This design was run with a modified .lib file in place of the original IHP SG13G2 PDK's. Gate delays, capacitances and power were changed (see the excerpt below), so these are not the results of the original IHP SG13G2. The PDK's .lef, .gds and wire RC files are unchanged.

[config.mk]
export PLATFORM = ihp-sg13g2
export DESIGN_NAME = hamming_decoder_flat
export DESIGN_NICKNAME = d
export VERILOG_FILES = /design/src/rtl/hamming_decoder_if.sv /design/src/rtl/hamming_decoder.sv /design/src/flat_wrapper.sv
export SDC_FILE = /design/constraint.sdc
export NUM_CORES = 1
export LEC_CHECK = 0
export BUFFER_PORTS_ARGS = -buffer_cell sg13g2_buf_4
export CORE_MARGIN = 22
export CORE_UTILIZATION = 30
export CTS_CLUSTER_DIAMETER = 40
export DETAILED_ROUTE_END_ITERATION = 6
export GPL_ROUTABILITY_DRIVEN = 0
export LIB_FILES = /design/modified/sg13g2_stdcell_typ_1p20V_25C.lib
export PLACE_DENSITY = 0.5
export RECOVER_POWER = 25
export SLEW_MARGIN = 20
export SYNTH_ARGS = -nofsm -noshare
export SYNTH_HDL_FRONTEND = slang
export SYNTH_SLANG_ARGS = --single-unit
export TNS_END_PERCENT = 5
[constraint.sdc]
create_clock -name clk -period 4.1 [get_ports clk]
set_input_delay 0 -clock clk [delete_from_list [all_inputs] [get_ports clk]]
set_output_delay 0 -clock clk [all_outputs]
set_load 0.02 [all_outputs]
[src/rtl/hamming_decoder_if.sv]
// Bus between a Hamming(7,4) decoder and its user: codeword request in,
// corrected data, error report and status out.
interface hamming_decoder_if #(
    parameter int CNT_W = 8
);
    logic             enable;
    logic             mode;
    logic [6:0]       data_in;
    logic [3:0]       data_out;
    logic             err;
    logic [2:0]       err_pos;
    logic [CNT_W-1:0] err_count;
    logic             busy;
    logic             done;

    modport master (
        output enable, mode, data_in,
        input  data_out, err, err_pos, err_count, busy, done
    );

    modport slave (
        input  enable, mode, data_in,
        output data_out, err, err_pos, err_count, busy, done
    );
endinterface

[src/rtl/hamming_decoder.sv]
// Serial Hamming(7,4) single-error-correcting decoder: one parity check per
// cycle, then correction, error reporting and a saturating corrected-word count.
module hamming_decoder #(
    parameter int CNT_W = 8
) (
    input logic             clk,
    input logic             rst,
    hamming_decoder_if.slave bus
);

    typedef enum logic [2:0] {
        IDLE = 3'b000,
        S1   = 3'b001,
        S2   = 3'b010,
        S4   = 3'b100,
        DONE = 3'b111
    } state_t;

    localparam logic [CNT_W-1:0] CNT_MAX = '1;

    state_t     state;
    logic [6:0] cw_q;
    logic       mode_q;
    logic       s1_q;
    logic       s2_q;
    logic       s4_q;
    logic [2:0] syn;
    logic [6:0] flip_mask;
    logic [6:0] corrected;

    assign syn = {s4_q, s2_q, s1_q};

    // The syndrome is the 1-based position of the bad bit; zero means clean.
    always_comb begin
        flip_mask = '0;
        if (syn != 3'd0) begin
            flip_mask[syn - 3'd1] = 1'b1;
        end
    end

    assign corrected = cw_q ^ flip_mask;

    always_ff @(posedge clk or posedge rst) begin
        if (rst) begin
            state         <= IDLE;
            cw_q          <= '0;
            mode_q        <= 1'b0;
            s1_q          <= 1'b0;
            s2_q          <= 1'b0;
            s4_q          <= 1'b0;
            bus.data_out  <= '0;
            bus.err       <= 1'b0;
            bus.err_pos   <= '0;
            bus.err_count <= '0;
            bus.busy      <= 1'b0;
            bus.done      <= 1'b0;
        end else begin
            bus.done <= 1'b0;
            case (state)
                IDLE: begin
                    if (bus.enable) begin
                        cw_q     <= bus.data_in;
                        mode_q   <= bus.mode;
                        bus.busy <= 1'b1;
                        state    <= S1;
                    end
                end
                // Odd parity is handled by inverting each check when mode_q=0.
                S1: begin
                    s1_q  <= cw_q[0] ^ cw_q[2] ^ cw_q[4] ^ cw_q[6] ^ ~mode_q;
                    state <= S2;
                end
                S2: begin
                    s2_q  <= cw_q[1] ^ cw_q[2] ^ cw_q[5] ^ cw_q[6] ^ ~mode_q;
                    state <= S4;
                end
                S4: begin
                    s4_q  <= cw_q[3] ^ cw_q[4] ^ cw_q[5] ^ cw_q[6] ^ ~mode_q;
                    state <= DONE;
                end
                DONE: begin
                    bus.data_out <= {corrected[6], corrected[5], corrected[4], corrected[2]};
                    bus.err      <= (syn != 3'd0);
                    bus.err_pos  <= syn;
                    bus.done     <= 1'b1;
                    if ((syn != 3'd0) && (bus.err_count != CNT_MAX)) begin
                        bus.err_count <= bus.err_count + 1'b1;
                    end
                    bus.busy <= 1'b0;
                    state    <= IDLE;
                end
                // Recover from a corrupted state register without touching outputs.
                default: begin
                    s1_q     <= 1'b0;
                    s2_q     <= 1'b0;
                    s4_q     <= 1'b0;
                    bus.busy <= 1'b0;
                    state    <= IDLE;
                end
            endcase
        end
    end

endmodule

[src/flat_wrapper.sv]
// flat-port wrapper written by rule: the top's interface ports become plain ports
module hamming_decoder_flat 
#(
    parameter int CNT_W = 8
)
  (clk, rst, bus_enable, bus_mode, bus_data_in, bus_data_out, bus_err, bus_err_pos, bus_err_count, bus_busy, bus_done);
  hamming_decoder_if #(.CNT_W(CNT_W)) bus_i ();
  input logic clk;
  input logic rst;
  input wire logic [$bits(bus_i.enable)-1:0] bus_enable;
  input wire logic [$bits(bus_i.mode)-1:0] bus_mode;
  input wire logic [$bits(bus_i.data_in)-1:0] bus_data_in;
  output wire logic [$bits(bus_i.data_out)-1:0] bus_data_out;
  output wire logic [$bits(bus_i.err)-1:0] bus_err;
  output wire logic [$bits(bus_i.err_pos)-1:0] bus_err_pos;
  output wire logic [$bits(bus_i.err_count)-1:0] bus_err_count;
  output wire logic [$bits(bus_i.busy)-1:0] bus_busy;
  output wire logic [$bits(bus_i.done)-1:0] bus_done;
  assign bus_i.enable = bus_enable;
  assign bus_i.mode = bus_mode;
  assign bus_i.data_in = bus_data_in;
  assign bus_data_out = bus_i.data_out;
  assign bus_err = bus_i.err;
  assign bus_err_pos = bus_i.err_pos;
  assign bus_err_count = bus_i.err_count;
  assign bus_busy = bus_i.busy;
  assign bus_done = bus_i.done;
  hamming_decoder #(.CNT_W(CNT_W)) u_core (.clk(clk), .rst(rst), .bus(bus_i));
endmodule
[ihp-sg13g2_excerpts/config.mk]
# From ihp-sg13g2/config.mk (excerpt)
# The design's config.mk overrides what is set with ?=.
export DONT_USE_CELLS += \
sg13g2_lgcp_1 \
sg13g2_sighold \
sg13g2_slgcp_1 \
sg13g2_dfrbp_2
export CORE_MARGIN ?= 17.5
export PLACE_DENSITY ?= 0.65
export MIN_ROUTING_LAYER    ?= Metal2
export MAX_ROUTING_LAYER    ?= Metal5
[ihp-sg13g2_excerpts/tech.lef]
# From ihp-sg13g2/lef/sg13g2_tech.lef (excerpt)
LAYER Metal1
  TYPE ROUTING ;
  DIRECTION HORIZONTAL ;
  PITCH 0.42 ;
  WIDTH 0.16 ;
END Metal1
LAYER Metal2
  TYPE ROUTING ;
  DIRECTION VERTICAL ;
  PITCH 0.48 ;
  WIDTH 0.20 ;
END Metal2
LAYER Metal3
  TYPE ROUTING ;
  DIRECTION HORIZONTAL ;
  PITCH 0.42 ;
  WIDTH 0.20 ;
END Metal3
LAYER Metal4
  TYPE ROUTING ;
  DIRECTION VERTICAL ;
  PITCH 0.48 ;
  WIDTH 0.20 ;
END Metal4
LAYER Metal5
  TYPE ROUTING ;
  DIRECTION HORIZONTAL ;
  PITCH 0.42 ;
  WIDTH 0.20 ;
END Metal5
# From ihp-sg13g2/lef/sg13g2_stdcell.lef (excerpt)
SITE CoreSite
  CLASS CORE ;
  SIZE 0.48 BY 3.78 ;
END CoreSite
[ihp-sg13g2_excerpts/setRC.tcl]
# From ihp-sg13g2/setRC.tcl (excerpt)
# Resistance in kohm and capacitance in pF, per um of wire. Final timing uses extracted values instead.
set_layer_rc -layer Metal2 -resistance 2.53519E-03 -capacitance 1.69121E-04
set_layer_rc -layer Metal3 -resistance 1.54329E-03 -capacitance 1.82832E-04
set_layer_rc -layer Metal4 -resistance 6.31424E-04 -capacitance 1.66454E-04
set_layer_rc -layer Metal5 -resistance 6.84051E-04 -capacitance 8.57431E-05
set_wire_rc -signal -resistance 2.07259E-03 -capacitance 1.73072E-04
set_wire_rc -clock -resistance 2.48603E-03 -capacitance 1.44812E-04
[ihp-sg13g2_excerpts/modified/cells.lib]
/* modified .lib (not the original values) */
/* Excerpt of the modified library that the flow read. It holds, for a selection of cell families,
   the type with the most instances after synthesis. Some cells of the worst setup path after
   synthesis are included. Some of that path's arcs have their delay table, with only the index
   points near the path's slews and loads. Where several tables fit an arc's edges, the slowest sets
   its delay; tables that set no delay on this path are left out. The other tables are samples, cut
   to their first index points. Other cells, attributes and tables are omitted. */
/* /design/modified/sg13g2_stdcell_typ_1p20V_25C.lib (modified) */
library (sg13g2_stdcell_typ_1p20V_25C) {
  delay_model : table_lookup;
  capacitive_load_unit (1,pf);
  leakage_power_unit : "1pW";
  time_unit : "1ns";
  voltage_unit : "1V";
  nom_voltage : 1.2;
  power_lut_template (POWER_7x7ds1) {
    variable_1 : input_transition_time;
    variable_2 : total_output_net_capacitance;
  }
  lu_table_template (TIMING_DELAY_7x7ds1) {
    variable_1 : input_net_transition;
    variable_2 : total_output_net_capacitance;
  }
  power_lut_template (passive_POWER_7x1ds1) {
    variable_1 : input_transition_time;
  }
  cell (sg13g2_a21oi_1) {
    area : 9.072;
    cell_leakage_power : 117.911;
    pin (Y) {
      direction : "output";
      function : "!((A1*A2)+B1)";
      max_capacitance : 0.3;
      timing () {
        related_pin : "A1";
        timing_sense : negative_unate;
        timing_type : combinational;
        cell_rise (TIMING_DELAY_7x7ds1) {
          index_1 ("0.0186, 0.0966");
          index_2 ("0.001, 0.0234, 0.039");
          values ( \
            "0.0652052, 0.248397, 0.373543", \
            "0.10098, 0.293515, 0.41925" \
          );
        }
      }
    }
    pin (A1) {
      direction : "input";
      capacitance : 0.00316462;
    }
    pin (A2) {
      direction : "input";
      capacitance : 0.00320196;
    }
    pin (B1) {
      direction : "input";
      capacitance : 0.0030222;
    }
  }
  cell (sg13g2_and3_1) {
    area : 12.7008;
    cell_leakage_power : 145.195;
    pin (X) {
      direction : "output";
      function : "(A*B*C)";
      max_capacitance : 0.3;
      timing () {
        related_pin : "C";
        timing_sense : positive_unate;
        timing_type : combinational;
        cell_rise (TIMING_DELAY_7x7ds1) {
          index_1 ("0.0966, 0.174, 0.3294, 0.6408");
          index_2 ("0.001, 0.0234");
          values ( \
            "0.16104, 0.253773", \
            "0.18639, 0.280903", \
            "0.225066, 0.323223", \
            "0.280822, 0.386642" \
          );
        }
      }
    }
    pin (A) {
      direction : "input";
      capacitance : 0.00228215;
    }
    pin (B) {
      direction : "input";
      capacitance : 0.00226297;
    }
    pin (C) {
      direction : "input";
      capacitance : 0.00227023;
    }
  }
  cell (sg13g2_buf_4) {
    area : 14.5152;
    pin (X) {
      direction : "output";
      function : "A";
      max_capacitance : 1.2;
      timing () {
        related_pin : "A";
        timing_sense : positive_unate;
        timing_type : combinational;
        cell_fall (TIMING_DELAY_7x7ds1) {
          index_1 ("0.0186, 0.0966");
          index_2 ("0.001, 0.0936, 0.156");
          values ( \
            "0.0911691, 0.184903, 0.236606", \
            "0.145774, 0.24098, 0.292912" \
          );
        }
      }
    }
    pin (A) {
      direction : "input";
      capacitance : 0.00340598;
    }
  }
  cell (sg13g2_buf_8) {
    area : 23.5872;
    cell_leakage_power : 810.447;
    pin (X) {
      direction : "output";
      function : "A";
      max_capacitance : 2.4;
      timing () {
        related_pin : "A";
        timing_sense : positive_unate;
        timing_type : combinational;
        cell_rise (TIMING_DELAY_7x7ds1) {
          index_1 ("0.0186, 0.0966");
          index_2 ("0.001, 0.1872, 0.312");
          values ( \
            "0.0815708, 0.187918, 0.251964", \
            "0.136771, 0.244835, 0.308663" \
          );
        }
      }
    }
    pin (A) {
      direction : "input";
      capacitance : 0.00788052;
    }
  }
  cell (sg13g2_dfrbpq_1) {
    area : 48.9888;
    cell_leakage_power : 668.776;
    pin (Q) {
      direction : "output";
      function : "IQ";
      max_capacitance : 0.3;
      timing () {
        related_pin : "CLK";
        timing_sense : non_unate;
        timing_type : rising_edge;
        cell_rise (TIMING_DELAY_7x7ds1) {
          index_1 ("0.0186, 0.0966");
          index_2 ("0.001, 0.0234, 0.039");
          values ( \
            "0.154749, 0.21934, 0.262223", \
            "0.191944, 0.257105, 0.300103" \
          );
        }
      }
    }
    pin (CLK) {
      direction : "input";
      capacitance : 0.00207726;
      internal_power () {
        rise_power (passive_POWER_7x1ds1) {
          index_1 ("0.0186, 0.0966, 0.174");
          values ( \
            "0.0102735, 0.00991427, 0.00993882" \
          );
        }
      }
    }
    pin (D) {
      direction : "input";
      capacitance : 0.00106471;
    }
    pin (RESET_B) {
      direction : "input";
      capacitance : 0.00381499;
    }
    ff (IQ,IQN) {
      clear : "RESET_B'";
      clocked_on : "CLK";
      next_state : "D";
    }
  }
  cell (sg13g2_inv_1) {
    area : 5.4432;
    cell_leakage_power : 70.5636;
    pin (Y) {
      direction : "output";
      function : "!(A)";
      max_capacitance : 0.3;
      timing () {
        related_pin : "A";
        timing_sense : negative_unate;
        timing_type : combinational;
        cell_rise (TIMING_DELAY_7x7ds1) {
          index_1 ("0.0186, 0.0966");
          index_2 ("0.001, 0.0234, 0.039");
          values ( \
            "0.0238551, 0.0984804, 0.148639", \
            "0.0462067, 0.14776, 0.199917" \
          );
        }
      }
    }
    pin (A) {
      direction : "input";
      capacitance : 0.0029248;
    }
  }
  cell (sg13g2_mux2_1) {
    area : 18.144;
    cell_leakage_power : 285.753;
    pin (X) {
      direction : "output";
      function : "(!S*A0)+(S*A1)";
      max_capacitance : 0.3;
      timing () {
        related_pin : "S";
        timing_sense : negative_unate;
        timing_type : combinational;
        when : "(A0 * !A1)";
        cell_fall (TIMING_DELAY_7x7ds1) {
          index_1 ("0.0186, 0.0966");
          index_2 ("0.001, 0.0234");
          values ( \
            "0.177417, 0.261996", \
            "0.22015, 0.304636" \
          );
        }
      }
      internal_power () {
        related_pin : "S";
        rise_power (POWER_7x7ds1) {
          index_1 ("0.0186, 0.0966");
          index_2 ("0.001, 0.0234, 0.039");
          values ( \
            "0.00962138, 0.0100248, 0.010054", \
            "0.00952456, 0.00990753, 0.00996944" \
          );
        }
      }
    }
    pin (A0) {
      direction : "input";
      capacitance : 0.00194638;
    }
    pin (A1) {
      direction : "input";
      capacitance : 0.00201923;
    }
    pin (S) {
      direction : "input";
      capacitance : 0.00353522;
    }
  }
  cell (sg13g2_nand2_1) {
    area : 7.2576;
    cell_leakage_power : 124.306;
    pin (Y) {
      direction : "output";
      function : "!(A*B)";
      max_capacitance : 0.3;
      internal_power () {
        related_pin : "B";
        rise_power (POWER_7x7ds1) {
          index_1 ("0.0186, 0.0966, 0.174");
          index_2 ("0.001, 0.0234, 0.039");
          values ( \
            "0.00224424, 0.00241398, 0.00238558", \
            "0.00206872, 0.00225736, 0.00226334", \
            "0.00220257, 0.00218641, 0.00222911" \
          );
        }
      }
    }
    pin (A) {
      direction : "input";
      capacitance : 0.00282821;
    }
    pin (B) {
      direction : "input";
      capacitance : 0.00291856;
    }
  }
  cell (sg13g2_nand3_1) {
    area : 9.072;
    pin (Y) {
      direction : "output";
      function : "!(A*B*C)";
      max_capacitance : 0.3;
      timing () {
        related_pin : "B";
        timing_sense : negative_unate;
        timing_type : combinational;
        cell_fall (TIMING_DELAY_7x7ds1) {
          index_1 ("0.0186, 0.0966, 0.174");
          index_2 ("0.001, 0.0234");
          values ( \
            "0.0581131, 0.205621", \
            "0.086438, 0.243141", \
            "0.105116, 0.277526" \
          );
        }
      }
    }
    pin (A) {
      direction : "input";
      capacitance : 0.00282217;
    }
    pin (B) {
      direction : "input";
      capacitance : 0.0029493;
    }
    pin (C) {
      direction : "input";
      capacitance : 0.00291959;
    }
  }
  cell (sg13g2_nor2_1) {
    area : 7.2576;
    cell_leakage_power : 98.679;
    pin (Y) {
      direction : "output";
      function : "!(A+B)";
      max_capacitance : 0.3;
    }
    pin (A) {
      direction : "input";
      capacitance : 0.00288865;
    }
    pin (B) {
      direction : "input";
      capacitance : 0.00277311;
    }
  }
  cell (sg13g2_nor4_2) {
    area : 21.7728;
    pin (Y) {
      direction : "output";
      function : "!(A+B+C+D)";
      max_capacitance : 0.6;
      timing () {
        related_pin : "B";
        timing_sense : negative_unate;
        timing_type : combinational;
        cell_rise (TIMING_DELAY_7x7ds1) {
          index_1 ("0.0186, 0.0966");
          index_2 ("0.001, 0.0468, 0.078");
          values ( \
            "0.141515, 0.507008, 0.752412", \
            "0.175257, 0.542518, 0.788412" \
          );
        }
      }
    }
    pin (A) {
      direction : "input";
      capacitance : 0.00547094;
    }
    pin (B) {
      direction : "input";
      capacitance : 0.0054313;
    }
    pin (C) {
      direction : "input";
      capacitance : 0.00538846;
    }
    pin (D) {
      direction : "input";
      capacitance : 0.00525727;
    }
  }
  cell (sg13g2_o21ai_1) {
    area : 9.072;
    cell_leakage_power : 210.222;
    pin (Y) {
      direction : "output";
      function : "!((A1+A2)*B1)";
      max_capacitance : 0.3;
      timing () {
        related_pin : "A1";
        timing_sense : negative_unate;
        timing_type : combinational;
        cell_rise (TIMING_DELAY_7x7ds1) {
          index_1 ("0.0186, 0.0966");
          index_2 ("0.001, 0.0234");
          values ( \
            "0.0661731, 0.221391", \
            "0.0943948, 0.253472" \
          );
        }
      }
    }
    pin (A1) {
      direction : "input";
      capacitance : 0.00246123;
    }
    pin (A2) {
      direction : "input";
      capacitance : 0.00243864;
    }
    pin (B1) {
      direction : "input";
      capacitance : 0.00234303;
    }
  }
  cell (sg13g2_or4_1) {
    area : 14.5152;
    cell_leakage_power : 234.566;
    pin (X) {
      direction : "output";
      function : "(A+B+C+D)";
      max_capacitance : 0.3;
      timing () {
        related_pin : "A";
        timing_sense : positive_unate;
        timing_type : combinational;
        cell_rise (TIMING_DELAY_7x7ds1) {
          index_1 ("0.0186, 0.0966, 0.174");
          index_2 ("0.001, 0.0234");
          values ( \
            "0.0628215, 0.127588", \
            "0.102886, 0.16751", \
            "0.130571, 0.196343" \
          );
        }
      }
    }
    pin (A) {
      direction : "input";
      capacitance : 0.00248434;
    }
    pin (B) {
      direction : "input";
      capacitance : 0.00239726;
    }
    pin (C) {
      direction : "input";
      capacitance : 0.00236581;
    }
    pin (D) {
      direction : "input";
      capacitance : 0.002287;
    }
  }
  cell (sg13g2_xnor2_1) {
    area : 14.5152;
    cell_leakage_power : 196.715;
    pin (Y) {
      direction : "output";
      function : "!(A^B)";
      max_capacitance : 0.3;
      timing () {
        related_pin : "A";
        timing_sense : non_unate;
        timing_type : combinational;
        cell_rise (TIMING_DELAY_7x7ds1) {
          index_1 ("0.0186, 0.0966");
          index_2 ("0.001, 0.0234");
          values ( \
            "0.0968251, 0.331819", \
            "0.145849, 0.389078" \
          );
        }
      }
    }
    pin (A) {
      direction : "input";
      capacitance : 0.00500339;
    }
    pin (B) {
      direction : "input";
      capacitance : 0.0045286;
    }
  }
}
The following results are with the modified .lib, not the original.
## The excerpt's cells in the synthesized netlist

Cells by type:

| library cell | number | area of all instances (um^2) |
|---|---|---|
| dfrbpq_1 | 32 | 1567.6 |
| mux2_1 | 14 | 254.0 |
| nand2_1 | 12 | 87.1 |
| nor2_1 | 12 | 87.1 |
| a21oi_1 | 9 | 81.6 |
| o21ai_1 | 8 | 72.6 |
| inv_1 | 7 | 38.1 |
| xnor2_1 | 6 | 87.1 |
| nand3_1 | 5 | 45.4 |
| buf_8 | 2 | 47.2 |
| nor4_2 | 1 | 21.8 |
| buf_4 | 1 | 14.5 |
| or4_1 | 1 | 14.5 |
| and3_1 | 1 | 12.7 |
| types not in the excerpt (11) | 29 | 319.3 |
| total | 140 | 2750.6 |

## Cell delays on the worst setup path before layout

No wires, ideal clock.

| start of the path | value |
|---|---|
| path type | flip-flop to flip-flop |
| launch clock arrival | 0.0000 ns |

Arcs:

| library cell | timing arc | edges | input slew (ns) | load (pF) | cell delay (ns) |
|---|---|---|---|---|---|
| dfrbpq_1 | CLK->Q | rise->rise | 0.0000 | 0.0080 | 0.1661 |
| buf_8 | A->X | rise->rise | 0.0436 | 0.0258 | 0.1135 |
| nand3_1 | B->Y | rise->fall | 0.0401 | 0.0033 | 0.0811 |
| buf_4 | A->X | fall->fall | 0.0611 | 0.0232 | 0.1436 |
| nor4_2 | B->Y | fall->rise | 0.0493 | 0.0200 | 0.3070 |
| and3_1 | C->X | rise->rise | 0.3052 | 0.0068 | 0.2444 |
| mux2_1 | S->X | rise->fall | 0.0624 | 0.0011 | 0.2017 |

| at the end point | value |
|---|---|
| arrival | 1.2573 ns |
| required time | 3.9760 ns |
| slack | 2.7187 ns |

The following results are with the modified .lib, not the original.
==> results by stage <==
STA:
- The worst-case setup margin in the final layout is 2.66 ns.
- The number of max-fanout violations in the final report is 0.
- Setup repair after global routing left no endpoint under its margin.
- For the pin with the worst max-slew slack, the measured transition is ~0.35 ns.
- The normalized max-slew margin is roughly 86%.
- Static timing analysis puts the maximum clock frequency at ~0.69 GHz.
- The number of setup violations in the final report is 0.
- The post-route minimum period is about 1.4 ns.
- The fraction of the cycle the final worst path needs is roughly a third.
- The final total negative setup slack is 0 ns.
- The number of hold violations in the final report is 0.
- The max-slew violation count is 0.
- Between clock sinks in the finished design, the worst skew comes to around 0.01 ns.

Yosys:
- The net count after synthesis is 151.
- Among all flip-flop cells after synthesis, the most frequent one is sg13g2_dfrbpq_1.
- Yosys attributes the largest share of cell area to sg13g2_dfrbpq_1 (57%), sg13g2_mux2_1 (9.2%), sg13g2_nand2_1 (3.2%), sg13g2_nor2_1 (3.2%), sg13g2_xnor2_1 (3.2%).
- By count the netlist is led by sg13g2_dfrbpq_1 (32), sg13g2_mux2_1 (14), sg13g2_nand2_1 (12), sg13g2_nor2_1 (12), sg13g2_a21oi_1 (9).
- The combined area of all synthesized cells is 2750 um^2.
- The number of standard cells after synthesis is 140.
- The proportion of synthesized chip area in sequential cells is approximately 57%.
- The synthesized design spends more area on one cell type than any other, namely sg13g2_dfrbpq_1.
- After synthesis the netlist holds a flip-flop and latch count of 32.
- After synthesis, the mean cell area works out to approximately 20 um^2.
- The top cell type's share of synthesized area is 57.0%.
- Synthesis instantiated 25 different standard cells from the library.
- For this run, the number of Yosys warnings is 1.
- The most frequent cell after synthesis is sg13g2_dfrbpq_1.

Floorplan:
- The vertical die dimension is between 100 and 150 um.
- The die is around 140 um wide.
- The floorplan step defined a die boundary enclosing 19500 um^2.
- For this floorplan the total number of well-tap instances is 0.
- The starting density of the core is between 30% and 40%.
- For this design the top-level I/O count stands at 29.
- The cell row count is 25.
- In this run the standard cell core region covers about 9000 um^2.

Power:
- In this run the static leakage power is about 410 nW.
- The worst-case IR drop observed on VDD is slightly above 2000 uV.
- The power per unit of standard cell area is around 300 nW/um^2.
- The total power after layout is between 1 and 1.5 mW.

Flow run:
- The max-capacitance violation count is 0.

Worst hold path:
- The path class of the tightest hold or removal check is in2async.

Placement:
- The total of buffers placed on input and output ports is 28.
- Before CTS, the worst setup slack after placement is between 2 and 3 ns.
- The post-detailed-placement cell area is between 3000 and 4000 um^2.
- Including well taps, the total number of placed cells is roughly 170.
- Detailed placement finished with a half-perimeter wire length of ~3600 um.

Routing:
- The detailed router finished its first iteration with 46 violations.
- The remaining routing DRC violations is 0.
- The count of nets left with antenna violations once routing finished came out at 0.
- After detailed routing, the wire length on Metal2 is 2360 um.
- The first detailed-routing pass took 4 iterations.
- In the routed layout, each cell is associated on average with a via count of around 5.8.
- Dividing the detail-routed wire length by the instance count gives about 24 um.
- The highest layer touched by signal routing is Metal4.
- The final layout contains routed wiring with a total length of roughly 4600 um.
- The routed length on Metal3 is approximately 2200 um.
- The routed layout has roughly 1100 vias.
- The Metal4 wirelength from detailed routing is approximately 4 um.

Finish:
- The filler cells instantiated in the layout total 578.
- The area growth from synthesis to layout is 24.1%.
- For this run, the post-layout net count is 202.
- The count of cells in the finished layout, fillers not included, comes to around 190.
- The share of layout cells above drive strength 1 is 19.6%.
- The summed area of non-filler cells in the final layout is 3410 um^2.
- The antenna diode count is 0.

Global route:
- The initial antenna violation count is 0.
- The aggregate global routing overflow is 0.
- The number of global-route vias before repair is approximately 1200.
- The first-pass GRT wire length is 7350 um.
- The combined global-route utilization of all metal layers is under 10%.
- Entering global routing, the biggest net connects 9 pins.

Critical path:
- The worst setup path is of the reg2reg kind.
- The type of origin of the critical path is a register.
- The arrival time of data at the critical path endpoint is approximately 1.7 ns.
- The data required time at the worst endpoint is approximately 4.3 ns.
- Of all nets on the critical path, the largest fanout is 8.
- The worst setup path is captured at a register.

Clocking:
- The number of clock buffers added by TritonCTS is 9.
- CTS built an H-tree with a depth of 3.
- Counting along the longest clock path gives a buffer depth of 2.
- The clock tree from TritonCTS is done.
- The clock net in this run drives a total of 32 sinks.
- Clock-pin slew was measured on the worst setup and hold paths at around 0.060 ns.
- The clock tree root driver cell is sg13g2_buf_4.
- The insertion delay to the later sink of the worst-skew pair is around 0.34 ns.
- The post-CTS setup buffer count is 0.

Status:
- The run finished with clean final reports.
## kinds of logic after synthesis
logic type      synth area share, %
compound gates                 6.07
xor+xnor                       6.33
buf+inv                        4.49
flops                          57.0
mux                            9.23
simple gates                   16.9
## routing by layer
layer / GRT usage, % / up-vias
Metal5: 0 / -
Metal3: 5.83 / 4
Metal4: 0 / 0
Metal1: - / 599
Metal2: 8.76 / 485
## final timing paths
kind,start,end,slack [ns],depth (start not counted)
worst min-delay path,rst,u_core.state[0]$_DFFE_PP0P_,0.23,2
worst max register to register,u_core.state[1]$_DFFE_PP0P_,u_core.bus.err_count[6]$_DFFE_PP0P_,2.66,4
worst max-delay path,u_core.state[1]$_DFFE_PP0P_,u_core.bus.err_count[6]$_DFFE_PP0P_,2.66,4
min in group clk,u_core.bus.data_out[2]$_DFFE_PP0P_,u_core.bus.data_out[2]$_DFFE_PP0P_,0.28,2
worst min register to register,u_core.bus.data_out[2]$_DFFE_PP0P_,u_core.bus.data_out[2]$_DFFE_PP0P_,0.28,2
max in group asynchronous,rst,u_core.bus.err_count[0]$_DFFE_PP0P_,3.20,4
## stage by stage
stage	util (%)	hold WS (ns)
floorplan	-	0.135
global placement	34.8	0.239
detailed placement	34.8	0.234
CTS	37.8	0.0308
global route	37.8	0.231
finish	37.8	0.226
## report_power, final
part	switching, mW	internal (mW)	total [mW]
clock network	0.0614	0.0595	0.121
logic	0.129	0.162	0.291
registers	0.0643	0.537	0.602
## final cells by class
type                       count  area (um^2)  share of cell area [%]
sequential                    32         1570                    45.9
inverter                       7         38.1                    1.12
timing repair buffer          46          619                    18.1
clock buffer                   9          131                    3.83
multi-input combinational     95         1060                    31.0
## flip-flops by register name, indices dropped and copies added, names as in the netlist
| signal | count |
|---|---|
| u_core.s4_q | 1 |
| u_core.cw_q | 7 |
| u_core.bus.err_count | 8 |
| u_core.bus.done | 1 |
| u_core.bus.data_out | 4 |
| u_core.state | 3 |
| u_core.s2_q | 1 |
| u_core.mode_q | 1 |
| u_core.bus.err_pos | 3 |
| u_core.bus.err | 1 |
| u_core.bus.busy | 1 |
| u_core.s1_q | 1 |
## worst max-delay path: stages, from the launching register on
cell             delay, ns
sg13g2_dfrbpq_1       0.27
sg13g2_nand3_1        0.19
sg13g2_nor4_2         0.39
sg13g2_and3_1         0.27
sg13g2_mux2_1         0.21
## cells in the final DEF (no fill, tap or decap), types with 5 or more instances in the layout
cell type             count
sg13g2_a21oi_1            9
sg13g2_buf_1              9
sg13g2_buf_4             36
sg13g2_dfrbpq_1          32
sg13g2_dlygate4sd3_1      9
sg13g2_inv_1              7
sg13g2_mux2_1            14
sg13g2_nand2_1           12
sg13g2_nand3_1            5
sg13g2_nand3b_1           5
sg13g2_nor2_1            12
sg13g2_o21ai_1            8
sg13g2_xnor2_1            6
sg13g2_xor2_1             6
## what timing repair did
action | in CTS | in global routing
endpoints found under the setup margin | 0 | 0
gates resized for setup | 0 | 0
hold buffers | 9 | 0
hold endpoints to repair | 10 | 0
No activity file was read; power rests on OpenSTA's default activity.
